### src/rtl/fetch_unit.sv
// Instruction fetch front end: owns the pc, issues word addresses to a registered-output
// instruction memory and tracks which fetched word is valid, squashed or held.
module fetch_unit #(
    parameter logic [15:0] RESET_ADDR = 16'h0000
) (
    input  logic        clock,
    input  logic        reset,
    input  logic        stall,
    input  logic        branch_taken,
    input  logic [15:0] branch_offset,
    input  logic        jump,
    input  logic [25:0] jump_target,
    input  logic        halt,
    input  logic        resume,
    output logic [15:0] outAddy,
    output logic [15:0] pc_plus1,
    output logic [15:0] ir_pc,
    output logic        fetch_valid,
    output logic [1:0]  state,
    output logic [31:0] fetch_count
);

    typedef enum logic [1:0] {
        StBoot = 2'd0,
        StRun  = 2'd1,
        StHalt = 2'd2
    } fetch_state_e;

    fetch_state_e state_q, state_d;
    logic [15:0]  pc_q, pc_d;
    logic [15:0]  ir_pc_q, ir_pc_d;
    logic         valid_q, valid_d;
    logic [31:0]  count_q, count_d;

    logic [15:0]  pc_inc;
    logic [15:0]  branch_target;
    logic         unused_jump_hi;

    assign pc_inc = pc_q + 16'd1;
    // A 16-bit add of the raw offset is the same as sign-extend then truncate.
    assign branch_target = pc_inc + branch_offset;
    assign unused_jump_hi = ^jump_target[25:16];

    always_comb begin
        state_d = state_q;
        pc_d    = pc_q;
        ir_pc_d = ir_pc_q;
        valid_d = valid_q;
        count_d = count_q;
        unique case (state_q)
            StBoot: begin
                pc_d    = RESET_ADDR;
                valid_d = 1'b0;
                state_d = halt ? StHalt : StRun;
            end
            StRun: begin
                if (halt) begin
                    state_d = StHalt;
                    valid_d = 1'b0;
                end else if (jump) begin
                    // Redirects win over stall; the word in flight is from the wrong path.
                    pc_d    = jump_target[15:0];
                    ir_pc_d = pc_q;
                    valid_d = 1'b0;
                end else if (branch_taken) begin
                    pc_d    = branch_target;
                    ir_pc_d = pc_q;
                    valid_d = 1'b0;
                end else if (!stall) begin
                    pc_d    = pc_inc;
                    ir_pc_d = pc_q;
                    valid_d = 1'b1;
                    count_d = count_q + 32'd1;
                end
            end
            StHalt: begin
                valid_d = 1'b0;
                if (resume && !halt) begin
                    state_d = StRun;
                end
            end
            default: begin
                state_d = StBoot;
                pc_d    = RESET_ADDR;
                valid_d = 1'b0;
            end
        endcase
    end

    always_ff @(posedge clock or posedge reset) begin
        if (reset) begin
            state_q <= StBoot;
            pc_q    <= RESET_ADDR;
            ir_pc_q <= RESET_ADDR;
            valid_q <= 1'b0;
            count_q <= 32'd0;
        end else begin
            state_q <= state_d;
            pc_q    <= pc_d;
            ir_pc_q <= ir_pc_d;
            valid_q <= valid_d;
            count_q <= count_d;
        end
    end

    assign outAddy     = pc_q;
    assign pc_plus1    = pc_inc;
    assign ir_pc       = ir_pc_q;
    assign fetch_valid = valid_q;
    assign state       = state_q;
    assign fetch_count = count_q;

endmodule

### config.mk
export PLATFORM = asap7
export DESIGN_NAME = fetch_unit
export DESIGN_NICKNAME = d
export VERILOG_FILES = /design/src/rtl/fetch_unit.sv
export SDC_FILE = /design/constraint.sdc
export NUM_CORES = 1
export LEC_CHECK = 0
export ABC_CLOCK_PERIOD_IN_PS = 500
export BUFFER_PORTS_ARGS = -buffer_cell BUFx4_ASAP7_75t_R
export CORE_ASPECT_RATIO = 0.7
export CORE_MARGIN = 1
export CORE_UTILIZATION = 35
export CORNER = TC
export DETAILED_ROUTE_END_ITERATION = 16
export GPL_TIMING_DRIVEN = 0
export PLACE_DENSITY = 0.67
export SYNTH_ARGS = -nofsm -noshare
export SYNTH_HDL_FRONTEND = slang
export SYNTH_SLANG_ARGS = --single-unit
### constraint.sdc
# times in ps, capacitances in fF
create_clock -name clock -period 500 [get_ports clock]
set_clock_uncertainty 15 [all_clocks]
set_input_delay 25 -clock clock [delete_from_list [all_inputs] [get_ports clock]]
set_output_delay 25 -clock clock [all_outputs]
set_load 2 [all_outputs]
## Word level (Yosys, flattened, before mapping)

Index checks and enable logic that the tools add are counted.

| word-level totals | value |
|---|---|
| word-level logic and storage cells | 45 |
| register bits | 67 |
| output and inout bits | 83 |
| input port bits | 49 |

| operators by class | value |
|---|---|
| muxes and demuxes | 17 |
| equality and inequality tests | 8 |
| bitwise logic cells | 5 |
| add/sub/neg operators | 3 |
| reduce and logical (&&, ||, !) cells | 7 |

Operator list:

| operator | count |
|---|---|
| $mux W16 | 7 |
| $add A32 B1 Y32 const B | 1 |
| $pmux W16 S2 | 1 |
| $add A16 B1 Y16 const B | 1 |
| $add A16 B16 Y16 | 1 |
| $mux W2 | 3 |
| $ne A2 B2 Y1 const B | 3 |
| $pmux W2 S3 | 1 |
| $reduce_and A3 Y1 | 2 |
| $mux W1 | 5 |
| $ne A5 B5 Y1 const B | 1 |
| $not A1 Y1 | 5 |
| $reduce_and A5 Y1 | 1 |
| $ne A4 B4 Y1 const B | 1 |
| $ne A3 B1 Y1 const B | 1 |
| $eq A2 B1 Y1 const B | 1 |
| $eq A2 B2 Y1 const B | 1 |
| $logic_not A2 Y1 | 1 |
| $reduce_and A2 Y1 | 1 |
| $logic_and A1 B1 Y1 | 1 |
| $logic_not A1 Y1 | 1 |

## Longest topological paths before layout

Gate-level depths: netlist of the first run.

| depth | value |
|---|---|
| depth in word-level cells | 6 |
| mapped depth | 14 |
| mapped depth without buffers | 13 |

## Worst setup path after synthesis of the first run

No wires, ideal clock.

| timing path | value |
|---|---|
| path type | register to register |
| start | reg pc_q[0] (netlist: outAddy[0]) |
| end | reg pc_q[15] (netlist: outAddy[15]) |
| data required time | 466.2 ps |
| library setup time | 18.8 ps |
| stages on the path, launching flop included | 15 |
| arrival | 467.1 ps |
| slack | -0.9 ps |
| buffers on the path | 1 |
| period minus slack after synthesis | 500.9 ps |
| path through | DFFASRHQNx1 > BUFx3 > XNOR2x2 > FAx1 > FAx1 > INVx1 > AND3x1 > OA221x2 > AND4x1 > OR2x2 > AO21x2 > AO21x1 > XOR2x1 > AND4x1 > OR3x1 |

| on the way | value |
|---|---|
| word-level cells in the longest chain between the ends | 6 |
| elaborated cells on any way between the ends | 7 |
| classes of those cells | add/sub: 2; mux: 5 |

RTL lines:

| item | RTL line | source |
|---|---|---|
| start, declared | 30 | `logic [15:0] pc_q, pc_d;` |
| start signal, assigned | 99 | `pc_q <= pc_d;` |
| $add A16 B1 Y16 (*) | 39 | `assign pc_inc = pc_q + 16'd1;` |
| $add A16 B16 Y16 or $mux W16 (tied branches) | 41, 69 |  |
| $mux W16 (*) | 65 | `end else if (branch_taken) begin` |
| $mux W16 (*) | 60 | `end else if (jump) begin` |
| $mux W16 (*) | 57 | `if (halt) begin` |
| $pmux W16 S2 (*) | 50 | `unique case (state_q)` |

Every way passes the cells marked *; elsewhere a longest branch is shown, timed or not. The select of a mux whose other input is x is not followed.
A chain may end at the register's enable or synchronous reset.

## Worst setup path in the final report of the first run

Same ends and word-level chain as after synthesis.

==> results of run 1 <==
[timing repair]
action | in CTS | in global routing
endpoints found under the hold margin | 28 | 2
endpoints found under the setup margin | 6 | 9
setup buffers | 9 | 4
gates resized for setup | 4 | 1
hold buffers | 20 | 2
pin swaps | 11 | 19
[synthesized netlist by cell type (all sizes together)]
library cell / count
NAND2: 26
AOI221: 2
OR2: 15
AOI211: 3
NOR3: 5
OR5: 6
BUF: 22
OA31: 2
OA22: 1
FA: 2
AO211: 2
AOI21: 7
OA211: 7
AO221: 3
AO22: 6
OAI21: 11
AO32: 8
MAJ: 5
XOR2: 4
TIEHI: 1
NAND3: 1
NOR2: 18
AOI22: 2
OR3: 30
OA21: 30
OA221: 1
OR4: 18
XNOR2: 60
AND2: 22
INV: 89
AND4: 9
AO21: 26
AND3: 16
DFFASRHQN: 67
[final cells by class]
cell class,count,area share
tie cells,67,0.0312
multi-input cells,348,0.426
clock buffers,14,0.0178
inverters,89,0.0417
flip-flops and latches,67,0.270
plain buffers,22,0.0195
well taps,86,0.0267
clock inverters,2,0.00186
repair buffers,156,0.165
[layer usage]
metal	share of wire	track usage
M2	0.41	0.205
M3	0.45	0.156
M4	0.10	0.0266
M5	0.033	0.0191
M6	0	0
M7	0	0
[metrics by stage]
stage / util / worst slack (ps) / hold slack (ps) / instance area [sq um]
finish: 0.477 / -13.0 / 5.99 / 94.0
global route: 0.477 / -30.0 / 1.42 / 94.0
CTS: 0.475 / -11.4 / 0.0529 / 93.5
detailed placement: 0.453 / -23.9 / 32.6 / 89.2
global placement: 0.450 / -18.9 / 32.3 / 88.6
floorplan: - / -0.351 / 6.52 / 73.9
[worst max path at each step]
stage	start	to	slack [ps]	cells after the start
floorplan	outAddy[0]$_DFFE_PP0P_	outAddy[15]$_DFFE_PP0P_	-0.4	14
global placement	outAddy[0]$_DFFE_PP0P_	outAddy[15]$_DFFE_PP0P_	-19	14
detailed placement	outAddy[0]$_DFFE_PP0P_	outAddy[15]$_DFFE_PP0P_	-24	14
CTS	outAddy[0]$_DFFE_PP0P_	outAddy[15]$_DFFE_PP0P_	-11	14
global route	outAddy[0]$_DFFE_PP0P_	outAddy[15]$_DFFE_PP0P_	-30	14
finish	outAddy[0]$_DFFE_PP0P_	outAddy[15]$_DFFE_PP0P_	-13	14
[registers in the layout (all words and copies together) (netlist names)]
register	count
fetch_valid	1
fetch_count	32
outAddy	16
ir_pc	16
state	2
[cells by family after synthesis]
kind of cell,after synthesis,synth area share
compound gates,111,0.182
other cells,1,0.000616
simple gates,166,0.220
xor+xnor,64,0.145
buf+inv,111,0.0800
flops,67,0.357
fa+ha+maj,7,0.0150
[critical path, stage by stage (launching register included)]
cell	delay, ps
DFFASRHQNx1	65
BUFx6f	25
XNOR2x2	39
FAx1	45
FAx1	34
INVx1	26
AND3x1	30
OA221x2	24
AND4x1	33
OR2x2	27
AO21x2	28
AO21x1	27
XOR2x1	26
AND4x1	32
OR3x1	16
[power groups by stage]
stage	Clock, mW	Combinational, mW	Sequential, mW
2_1_floorplan	0	0.115	0.159
3_3_place_gp	0	0.177	0.160
3_5_place_dp	0	0.180	0.160
4_1_cts	0.123	0.185	0.156
5_1_grt	0.128	0.194	0.157
6_report	0.121	0.185	0.156
==> results.sh, run 1 <==
export IMPL_ys_types=42
export IMPL_io_pins=132
export IMPL_synth_area_leaders="DFFASRHQNx1 (36%), XNOR2x2 (13%), INVx1 (5.4%)"
export IMPL_grt_pass1_wl_um=2790
export IMPL_fill_cells=1007
export IMPL_intPower_mw=0.306
export IMPL_die_area_sq_um=265
export IMPL_diodes=0
export IMPL_r2r_end="outAddy[15]$_DFFE_PP0P_"
export IMPL_initial_core_util=0.361
export IMPL_grt_pass1_vias=5290
export IMPL_fin_crit_sh=1.03
export IMPL_worst_pin_slew_ps=95.0
export IMPL_tns_ps=-31.5
export IMPL_wl_m3_um=822
export IMPL_drt_iter0_markers=165
export IMPL_wl_um=1810
export IMPL_required_ps=530
export IMPL_die_w_um=19.0
export IMPL_grt_max_degree=30
export IMPL_r2r_start="outAddy[0]$_DFFE_PP0P_"
export IMPL_p_leak_nw=82.5
export IMPL_nets=811
export IMPL_syn_instance_count=527
export IMPL_grt_usage=0.0832
export IMPL_drv_cap=0
export IMPL_wl_m2_um=747
export IMPL_cts_buffers=9
export IMPL_clock_fmax_mhz=1950
export IMPL_gp_congestion=0.549
export IMPL_r2r_slack_ps=-13
export IMPL_stdcell_count=851
export IMPL_dp_cells=800
export IMPL_status="finished with violations"
export IMPL_ys_warn_count=1
export IMPL_drive_above_1_share=0.455
export IMPL_min_path_type="input pin to asynchronous set/reset pin"
export IMPL_globalRouteOverflowTotal=0
export IMPL_power_switching_mw=0.156
export IMPL_reg2reg_depth=14
export IMPL_cts_root_buf="BUFx4"
export IMPL_synth_area_sq_um=71.0
export IMPL_drv_slew=0
export IMPL_p_per_area_nw_per_um2=4920
export IMPL_yosys_area_top_type="DFFASRHQNx1"
export IMPL_grt_setup_unrepaired="yes"
export IMPL_dr_total_vias=5818
export IMPL_fin_crit_ps=513
export IMPL_dieHeight_um=13.9
export IMPL_wl_m4_um=181
export IMPL_firstDrtPassIters=4
export IMPL_ys_ff_latch=67
export IMPL_drc=0
export IMPL_clock_sinks=67
export IMPL_synth_top_area_share=0.357
export IMPL_pwr_share_clk=0.262
export IMPL_ant_nets=0
export IMPL_critPathMaxFanout=6
export IMPL_slew_headroom=0.703
export IMPL_cts_tree="built"
export IMPL_ys_seq_area_frac=0.357
export IMPL_violations="negative setup slack"
export IMPL_setup_viol=4
export IMPL_layout_setup_ws_ps=-13.0
export IMPL_seqCellArea_sq_um=25.4
export IMPL_avgSynthCellArea_sq_um=0.135
export IMPL_path_clk_slew_ps=23
export IMPL_area_delta_synth_final_pct=32.3
export IMPL_cp_end_kind="flop"
export IMPL_core_area_sq_um=197
export IMPL_final_cell_mix="BUFx4 (128), INVx1 (87), DFFASRHQNx1 (67), TIEHIx1 (67), XNOR2x2 (57)"
export IMPL_hold_viol_final=0
export IMPL_final_common_cell="BUFx4"
export IMPL_p_sw_frac=0.337
export IMPL_multi_input_area_sq_um=40.1
export IMPL_h_tree_depth=3
export IMPL_wl_per_cell_um=2.13
export IMPL_power_frac_comb=0.400
export IMPL_ir_worst_vdd_uv=1860
export IMPL_fp_row_count=43
export IMPL_total_power_mw=0.462
export IMPL_pwr_share_seq=0.338
export IMPL_clock_latency_ps=63
export IMPL_critical_path_class="flop to flop"
export IMPL_vias_per_cell=6.84
export IMPL_dpl_hpwl_um=1430
export IMPL_crit_arrival_ps=543
export IMPL_io_buffers=119
export IMPL_crit_path_start_kind="flop"
export IMPL_cts_buffer_depth=2
Power figures use the tool's default switching activity.
==> run 2, diff against run 1 <==
==> config.mk (replaced) <==
export PLATFORM = asap7
export DESIGN_NAME = fetch_unit
export DESIGN_NICKNAME = d
export VERILOG_FILES = /design/src/rtl/fetch_unit.sv
export SDC_FILE = /design/constraint.sdc
export NUM_CORES = 1
export LEC_CHECK = 0
export ABC_AREA = 1
export ABC_CLOCK_PERIOD_IN_PS = 500
export CORE_ASPECT_RATIO = 0.7
export CORE_MARGIN = 1
export CORE_UTILIZATION = 35
export CORNER = TC
export DETAILED_ROUTE_END_ITERATION = 16
export DONT_BUFFER_PORTS = 1
export GPL_TIMING_DRIVEN = 0
export PLACE_DENSITY = 0.61
export SYNTH_ARGS = -nofsm -noshare
export SYNTH_HDL_FRONTEND = slang
export SYNTH_SLANG_ARGS = --single-unit
==> run 2 against run 1 <==
Effect of this change: the flow now finishes without violations; wire length decreased by 6.4%; design area decreased by 8.4%; highest routed layer unchanged; largest cell class unchanged; die area increased by 2.4%; total power decreased by 26%; sequential share of layout area increased by 2.5 points; clock power decreased by 7%; critical endpoint unchanged; sequential power decreased by 24%; worst setup slack improved by 31 ps.
==> results.sh, run 2 <==
export IMPL_clock_fmax_mhz=2080
export IMPL_avgSynthCellArea_sq_um=0.128
export IMPL_stdcell_count=809
export IMPL_dpl_worst_slack_ps=25.2
export IMPL_setup_viol=0
export IMPL_clock_latency_ps=63
export IMPL_r2r_start="outAddy[0]$_DFFE_PP0P_"
export IMPL_syn_instance_count=569
export IMPL_power_switching_mw=0.126
export IMPL_drv_cap=0
export IMPL_p_per_area_nw_per_um2=3990
export IMPL_synth_top_area_share=0.348
export IMPL_power_frac_comb=0.326
export IMPL_r2r_end="outAddy[15]$_DFFE_PP0P_"
export IMPL_hold_viol_final=0
export IMPL_hold_ws_ps=4.49
export IMPL_synth_area_sq_um=73.0
export IMPL_fin_crit_ps=482
export IMPL_fp_row_count=44
export IMPL_path_clk_slew_ps=22
export IMPL_die_w_um=19.3
export IMPL_largest_reg_flops=32
export IMPL_io_buffers=0
export IMPL_p_leak_nw=67.0
export IMPL_drc=0
export IMPL_tns_ps=0
export IMPL_required_ps=528
export IMPL_drv_slew=0
export IMPL_cts_buffers=9
export IMPL_pwr_share_clk=0.329
export IMPL_yosys_area_top_type="DFFASRHQNx1"
export IMPL_gp_congestion=0.579
export IMPL_grt_usage=0.0770
export IMPL_p_sw_frac=0.367
export IMPL_wl_um=1700
export IMPL_drive_above_1_share=0.301
export IMPL_worst_pin_slew_ps=86.5
export IMPL_grt_max_degree=30
export IMPL_ys_ff_latch=67
export IMPL_nets=768
export IMPL_ys_warn_count=1
export IMPL_cp_end_kind="flop"
export IMPL_ant_nets=0
export IMPL_wl_m2_um=686
export IMPL_grt_pass1_vias=4957
export IMPL_cts_tree="built"
export IMPL_slew_headroom=0.730
export IMPL_core_area_sq_um=205
export IMPL_initial_core_util=0.357
export IMPL_area_delta_synth_final_pct=18.0
export IMPL_drt_iter0_markers=71
export IMPL_dr_total_vias=5392
export IMPL_clock_sinks=67
export IMPL_cts_buffer_depth=2
export IMPL_crit_end="outAddy[15]$_DFFE_PP0P_"
export IMPL_critPathMaxFanout=7
export IMPL_fin_crit_sh=0.963
export IMPL_status="finished clean"
export IMPL_vias_per_cell=6.67
export IMPL_yosysMostFrequentCell="INVx1"
export IMPL_synth_flop_cell="DFFASRHQNx1"
export IMPL_fill_cells=1035
export IMPL_min_path_type="input pin to flop"
export IMPL_wl_m4_um=237
export IMPL_io_pins=132
export IMPL_critical_path_class="flop to flop"
export IMPL_synthArstFlopShare=1.00
export IMPL_h_tree_depth=3
export IMPL_pwr_share_seq=0.344
export IMPL_cts_root_buf="BUFx4"
export IMPL_ys_types=39
export IMPL_firstDrtPassIters=3
export IMPL_topRoutingLayerUsed="M5"
export IMPL_wl_per_cell_um=2.10
export IMPL_crit_arrival_ps=510
export IMPL_wl_m3_um=694
export IMPL_layout_setup_ws_ps=18.3
export IMPL_crit_start="outAddy[0]$_DFFE_PP0P_"
export IMPL_final_cell_mix="INVx1 (108), BUFx2 (69), DFFASRHQNx1 (67), TIEHIx1 (67), NAND2x1 (57)"
export IMPL_reg2reg_depth=16
export IMPL_globalRouteOverflowTotal=0
export IMPL_die_area_sq_um=271
export IMPL_r2r_slack_ps=18
export IMPL_intPower_mw=0.217
export IMPL_synth_common_cells="INVx1 (110), DFFASRHQNx1 (67), NAND2x1 (58)"
export IMPL_dpl_hpwl_um=1390
export IMPL_ir_worst_vdd_uv=1060
export IMPL_total_power_mw=0.343
export IMPL_grt_pass1_wl_um=2600
export IMPL_diodes=0
export IMPL_synth_area_leaders="DFFASRHQNx1 (35%), XOR2x2 (9.9%), NAND2x1 (7.0%)"
export IMPL_final_common_cell="INVx1"
export IMPL_dieHeight_um=14.1
export IMPL_dp_cells=725
export IMPL_ys_seq_area_frac=0.348
export IMPL_crit_path_start_kind="flop"
==> run 2: cell types whose count changed after synthesis, sizes merged, moves of 17 or more <==
cell and delta:
XOR2 +41, NAND2 +37, XNOR2 -52, AOI21 +26
NOR2 +28, INV +25, OR3 -26, OR4 -17
OAI21 +25
==> run 2: routing by layer <==
layer  track usage  vias to the layer above
M1               -                     2023
M2           0.187                     2890
M3           0.132                      405
M4          0.0430                       74
M5          0.0185                        0
M6               0                        0
M7               0                        -
==> run 2: cell families after synthesis <==
kind of cell | synth area share
adder cells (fa/ha/maj) | 0.00559
XOR/XNOR | 0.116
buffers and inverters | 0.0889
AO/OA/AOI/OAI | 0.201
flip-flops | 0.348
AND/OR/NAND/NOR | 0.239
other | 0.000599
==> run 2: cell type report <==
cell class / count / area, sq um / share of cell area
Multi-Input combinational cell: 372 / 41.1 / 0.478
Sequential cell: 67 / 25.4 / 0.295
Timing Repair Buffer: 71 / 5.88 / 0.0682
Inverter: 114 / 5.07 / 0.0589
Tie cell: 67 / 2.93 / 0.0340
Tap cell: 88 / 2.57 / 0.0298
Clock buffer: 14 / 1.62 / 0.0188
Buffer: 15 / 1.44 / 0.0168
Clock inverter: 1 / 0.0729 / 0.000847
==> run 2: how the worst min path moves through the flow <==
stage | start | cells after the start | to | slack [ps]
6_report | jump_target[7] | 4 | outAddy[7]$_DFFE_PP0P_ | 4
2_1_floorplan | jump_target[11] | 2 | outAddy[11]$_DFFE_PP0P_ | 17
3_5_place_dp | reset | 1 | fetch_count[11]$_DFFE_PP0P_ | 13
3_3_place_gp | jump_target[8] | 2 | outAddy[8]$_DFFE_PP0P_ | 19
5_1_grt | jump_target[7] | 4 | outAddy[7]$_DFFE_PP0P_ | 1
4_1_cts | jump_target[2] | 4 | outAddy[2]$_DFFE_PP0P_ | 0.4
==> run 2: through the flow <==
step | instance area [sq um] | util
2_1_floorplan | 75.9 | -
3_3_place_gp | 78.5 | 0.383
3_5_place_dp | 79.1 | 0.387
4_1_cts | 85.0 | 0.416
5_1_grt | 86.1 | 0.421
6_report | 86.1 | 0.421
==> run 2: worst max-delay path, stage by stage (launching register included) <==
cell,delay [ps]
DFFASRHQNx1,78
BUFx6f,30
NOR2x2,19
NAND2x2,31
NOR2x2,32
XOR2x2,54
XOR2x2,39
NAND2x2,21
NOR3x1,21
NAND2x2,20
NOR2x2,16
INVx2,10
AOI21x1,11
OAI21x1,16
AOI21x1,11
BUFx2,20
OAI21x1,11
==> run 2: power groups by stage <==
| stage | Clock [mW] | Combinational (mW) | Sequential, mW |
|---|---|---|---|
| 2_1_floorplan | 0 | 0.0889 | 0.121 |
| 3_3_place_gp | 0 | 0.0986 | 0.122 |
| 3_5_place_dp | 0 | 0.101 | 0.122 |
| 4_1_cts | 0.117 | 0.111 | 0.118 |
| 5_1_grt | 0.121 | 0.118 | 0.119 |
| 6_report | 0.113 | 0.112 | 0.118 |
==> run 2: what timing repair did <==
item | in CTS | in global routing
setup endpoints to repair | 0 | 5
endpoints found under the hold margin | 58 | 1
gates resized for setup | 0 | 2
hold buffers | 58 | 1
setup buffers | 0 | 10
==> run 3, diff against run 2 <==
--- a/config.mk
+++ b/config.mk
@@ -7,6 +7,7 @@
 export LEC_CHECK = 0
 export ABC_AREA = 1
 export ABC_CLOCK_PERIOD_IN_PS = 500
+export CAP_MARGIN = 5
 export CORE_ASPECT_RATIO = 0.7
 export CORE_MARGIN = 1
 export CORE_UTILIZATION = 35
@@ -15,6 +16,7 @@
 export DONT_BUFFER_PORTS = 1
 export GPL_TIMING_DRIVEN = 0
 export PLACE_DENSITY = 0.61
+export REMOVE_ABC_BUFFERS = 1
 export SYNTH_ARGS = -nofsm -noshare
 export SYNTH_HDL_FRONTEND = slang
 export SYNTH_SLANG_ARGS = --single-unit
==> run 3 against run 2 <==
Effect of this change: hold slack worse by 2.7 ps; critical path depth fell by 2; final cell count shrank 1.4%; critical path type unchanged.
==> results.sh, run 3 (synthesized netlist as in run 2, its figures left out) <==
export IMPL_h_tree_depth=3
export IMPL_cp_end_kind="flop"
export IMPL_layout_setup_ws_ps=11.8
export IMPL_final_area_sq_um=84.9
export IMPL_worst_pin_slew_ps=189
export IMPL_crit_start="outAddy[0]$_DFFE_PP0P_"
export IMPL_grt_usage=0.0759
export IMPL_clock_latency_ps=65
export IMPL_area_delta_synth_final_pct=16.3
export IMPL_cts_buffers=9
export IMPL_hold_ws_ps=1.79
export IMPL_gp_congestion=0.569
export IMPL_p_leak_nw=64.3
export IMPL_final_cell_mix="INVx1 (109), BUFx2 (68), DFFASRHQNx1 (67), TIEHIx1 (67), NAND2x1 (58)"
export IMPL_placed_cell_area_sq_um=77.7
export IMPL_cts_tree="built"
export IMPL_grt_pass1_wl_um=2580
export IMPL_dieHeight_um=14.1
export IMPL_slew_headroom=0.409
export IMPL_fin_crit_sh=0.976
export IMPL_wl_per_cell_um=2.06
export IMPL_r2r_end="outAddy[10]$_DFFE_PP0P_"
export IMPL_cts_root_buf="BUFx4"
export IMPL_p_per_area_nw_per_um2=4110
export IMPL_nets=756
export IMPL_clock_sinks=67
export IMPL_initial_core_util=0.357
export IMPL_critPathMaxFanout=7
export IMPL_core_area_sq_um=205
export IMPL_fin_crit_ps=488
export IMPL_reg2reg_depth=14
export IMPL_diodes=0
export IMPL_die_w_um=19.3
export IMPL_r2r_start="outAddy[0]$_DFFE_PP0P_"
export IMPL_min_path_type="input pin to flop"
export IMPL_final_common_cell="INVx1"
export IMPL_crit_path_start_kind="flop"
export IMPL_drv_cap=0
export IMPL_wl_um=1640
export IMPL_total_power_mw=0.349
export IMPL_io_pins=132
export IMPL_globalRouteOverflowTotal=0
export IMPL_dr_total_vias=5374
export IMPL_final_util=0.415
export IMPL_critical_path_class="flop to flop"
export IMPL_drive_above_1_share=0.287
export IMPL_drv_slew=0
export IMPL_io_buffers=0
export IMPL_setup_viol=0
export IMPL_largest_reg_flops=32
export IMPL_post_cts_resized=0
export IMPL_dpl_hpwl_um=1300
export IMPL_firstDrtPassIters=3
export IMPL_dpl_worst_slack_ps=10.3
export IMPL_drc=0
export IMPL_required_ps=533
export IMPL_die_area_sq_um=271
export IMPL_drt_iter0_markers=192
export IMPL_r2r_slack_ps=12
export IMPL_cts_buffer_depth=2
export IMPL_status="finished clean"
export IMPL_ir_worst_vdd_uv=1180
export IMPL_grt_max_degree=30
export IMPL_crit_end="outAddy[10]$_DFFE_PP0P_"
export IMPL_grt_pass1_vias=5022
export IMPL_ant_nets=0
export IMPL_path_clk_slew_ps=25
export IMPL_clock_fmax_mhz=2050
export IMPL_hold_viol_final=0
export IMPL_vias_per_cell=6.73
export IMPL_crit_arrival_ps=521
export IMPL_fp_row_count=44
## run 3: cell count changes in the layout (fill, tap and decap cells not counted), moves of 2 or more
| cell | delta |
|---|---|
| BUFx10 | +2 |
| BUFx3 | -8 |
| BUFx6f | -2 |
| BUFx8 | -3 |
| INVx5 | +2 |
## run 3: what timing repair did
| item | 4_1_cts | 5_1_grt |
|---|---|---|
| endpoints found under the hold margin | 88 | 2 |
| hold buffers | 66 | 2 |
| setup endpoints to repair | 0 | 7 |
| setup buffers | 0 | 4 |
## run 3: worst min-delay path by stage
stage	startpoint	to	slack, ps	cells past startpoint
2_1_floorplan	jump_target[11]	outAddy[11]$_DFFE_PP0P_	18	2
3_3_place_gp	jump_target[12]	outAddy[12]$_DFFE_PP0P_	19	2
3_5_place_dp	reset	fetch_count[1]$_DFFE_PP0P_	8	1
4_1_cts	branch_offset[15]	outAddy[15]$_DFFE_PP0P_	0.05	6
5_1_grt	jump_target[1]	outAddy[1]$_DFFE_PP0P_	0.4	4
6_report	branch_offset[15]	outAddy[15]$_DFFE_PP0P_	2	6
## run 3: worst max-delay path, stage by stage (launching register included)
cell         delay (ps)
DFFASRHQNx1         102
NOR2x2               38
NAND2x2              34
BUFx3                28
NOR2x1               11
XOR2x2               37
XOR2x2               35
AND2x2               24
INVx1                13
NOR2x1               16
OAI21x1              21
XOR2x2               31
OA211x2              32
OAI21x1              13
BUFx2                19
## run 3: per-layer routing
layer | vias up | wire length (um) | track usage
M5 | 0 | 65 | 0.0185
M2 | 2936 | 671 | 0.183
M3 | 363 | 683 | 0.130
M4 | 75 | 220 | 0.0434
M7 | - | 0 | 0
M1 | 2000 | - | -
M6 | 0 | 0 | 0
## run 3: per-stage QoR
stage                     instances  setup TNS [ps]
after floorplan                 620               0
after global placement          708               0
after detailed placement        710               0
after CTS                       792               0
after global routing            798          -0.115
final                           798               0
## run 3: report_power, final
| part | leakage (nW) | internal [mW] | switching [mW] | total (mW) |
|---|---|---|---|---|
| registers | 10.4 | 0.113 | 0.00570 | 0.119 |
| clock network | 2.40 | 0.0613 | 0.0612 | 0.123 |
| logic | 51.5 | 0.0430 | 0.0652 | 0.108 |
| total | 64.3 | 0.217 | 0.132 | 0.349 |
## run 3: layout make-up
type	instances	area (sq um)
fill	1043	120
multi-input combinational	372	41.1
sequential	67	25.4
timing repair buffer	74	6.01
inverter	114	5.06
tie	67	2.93
tap	88	2.57
clock buffer	12	1.53
clock inverter	4	0.350
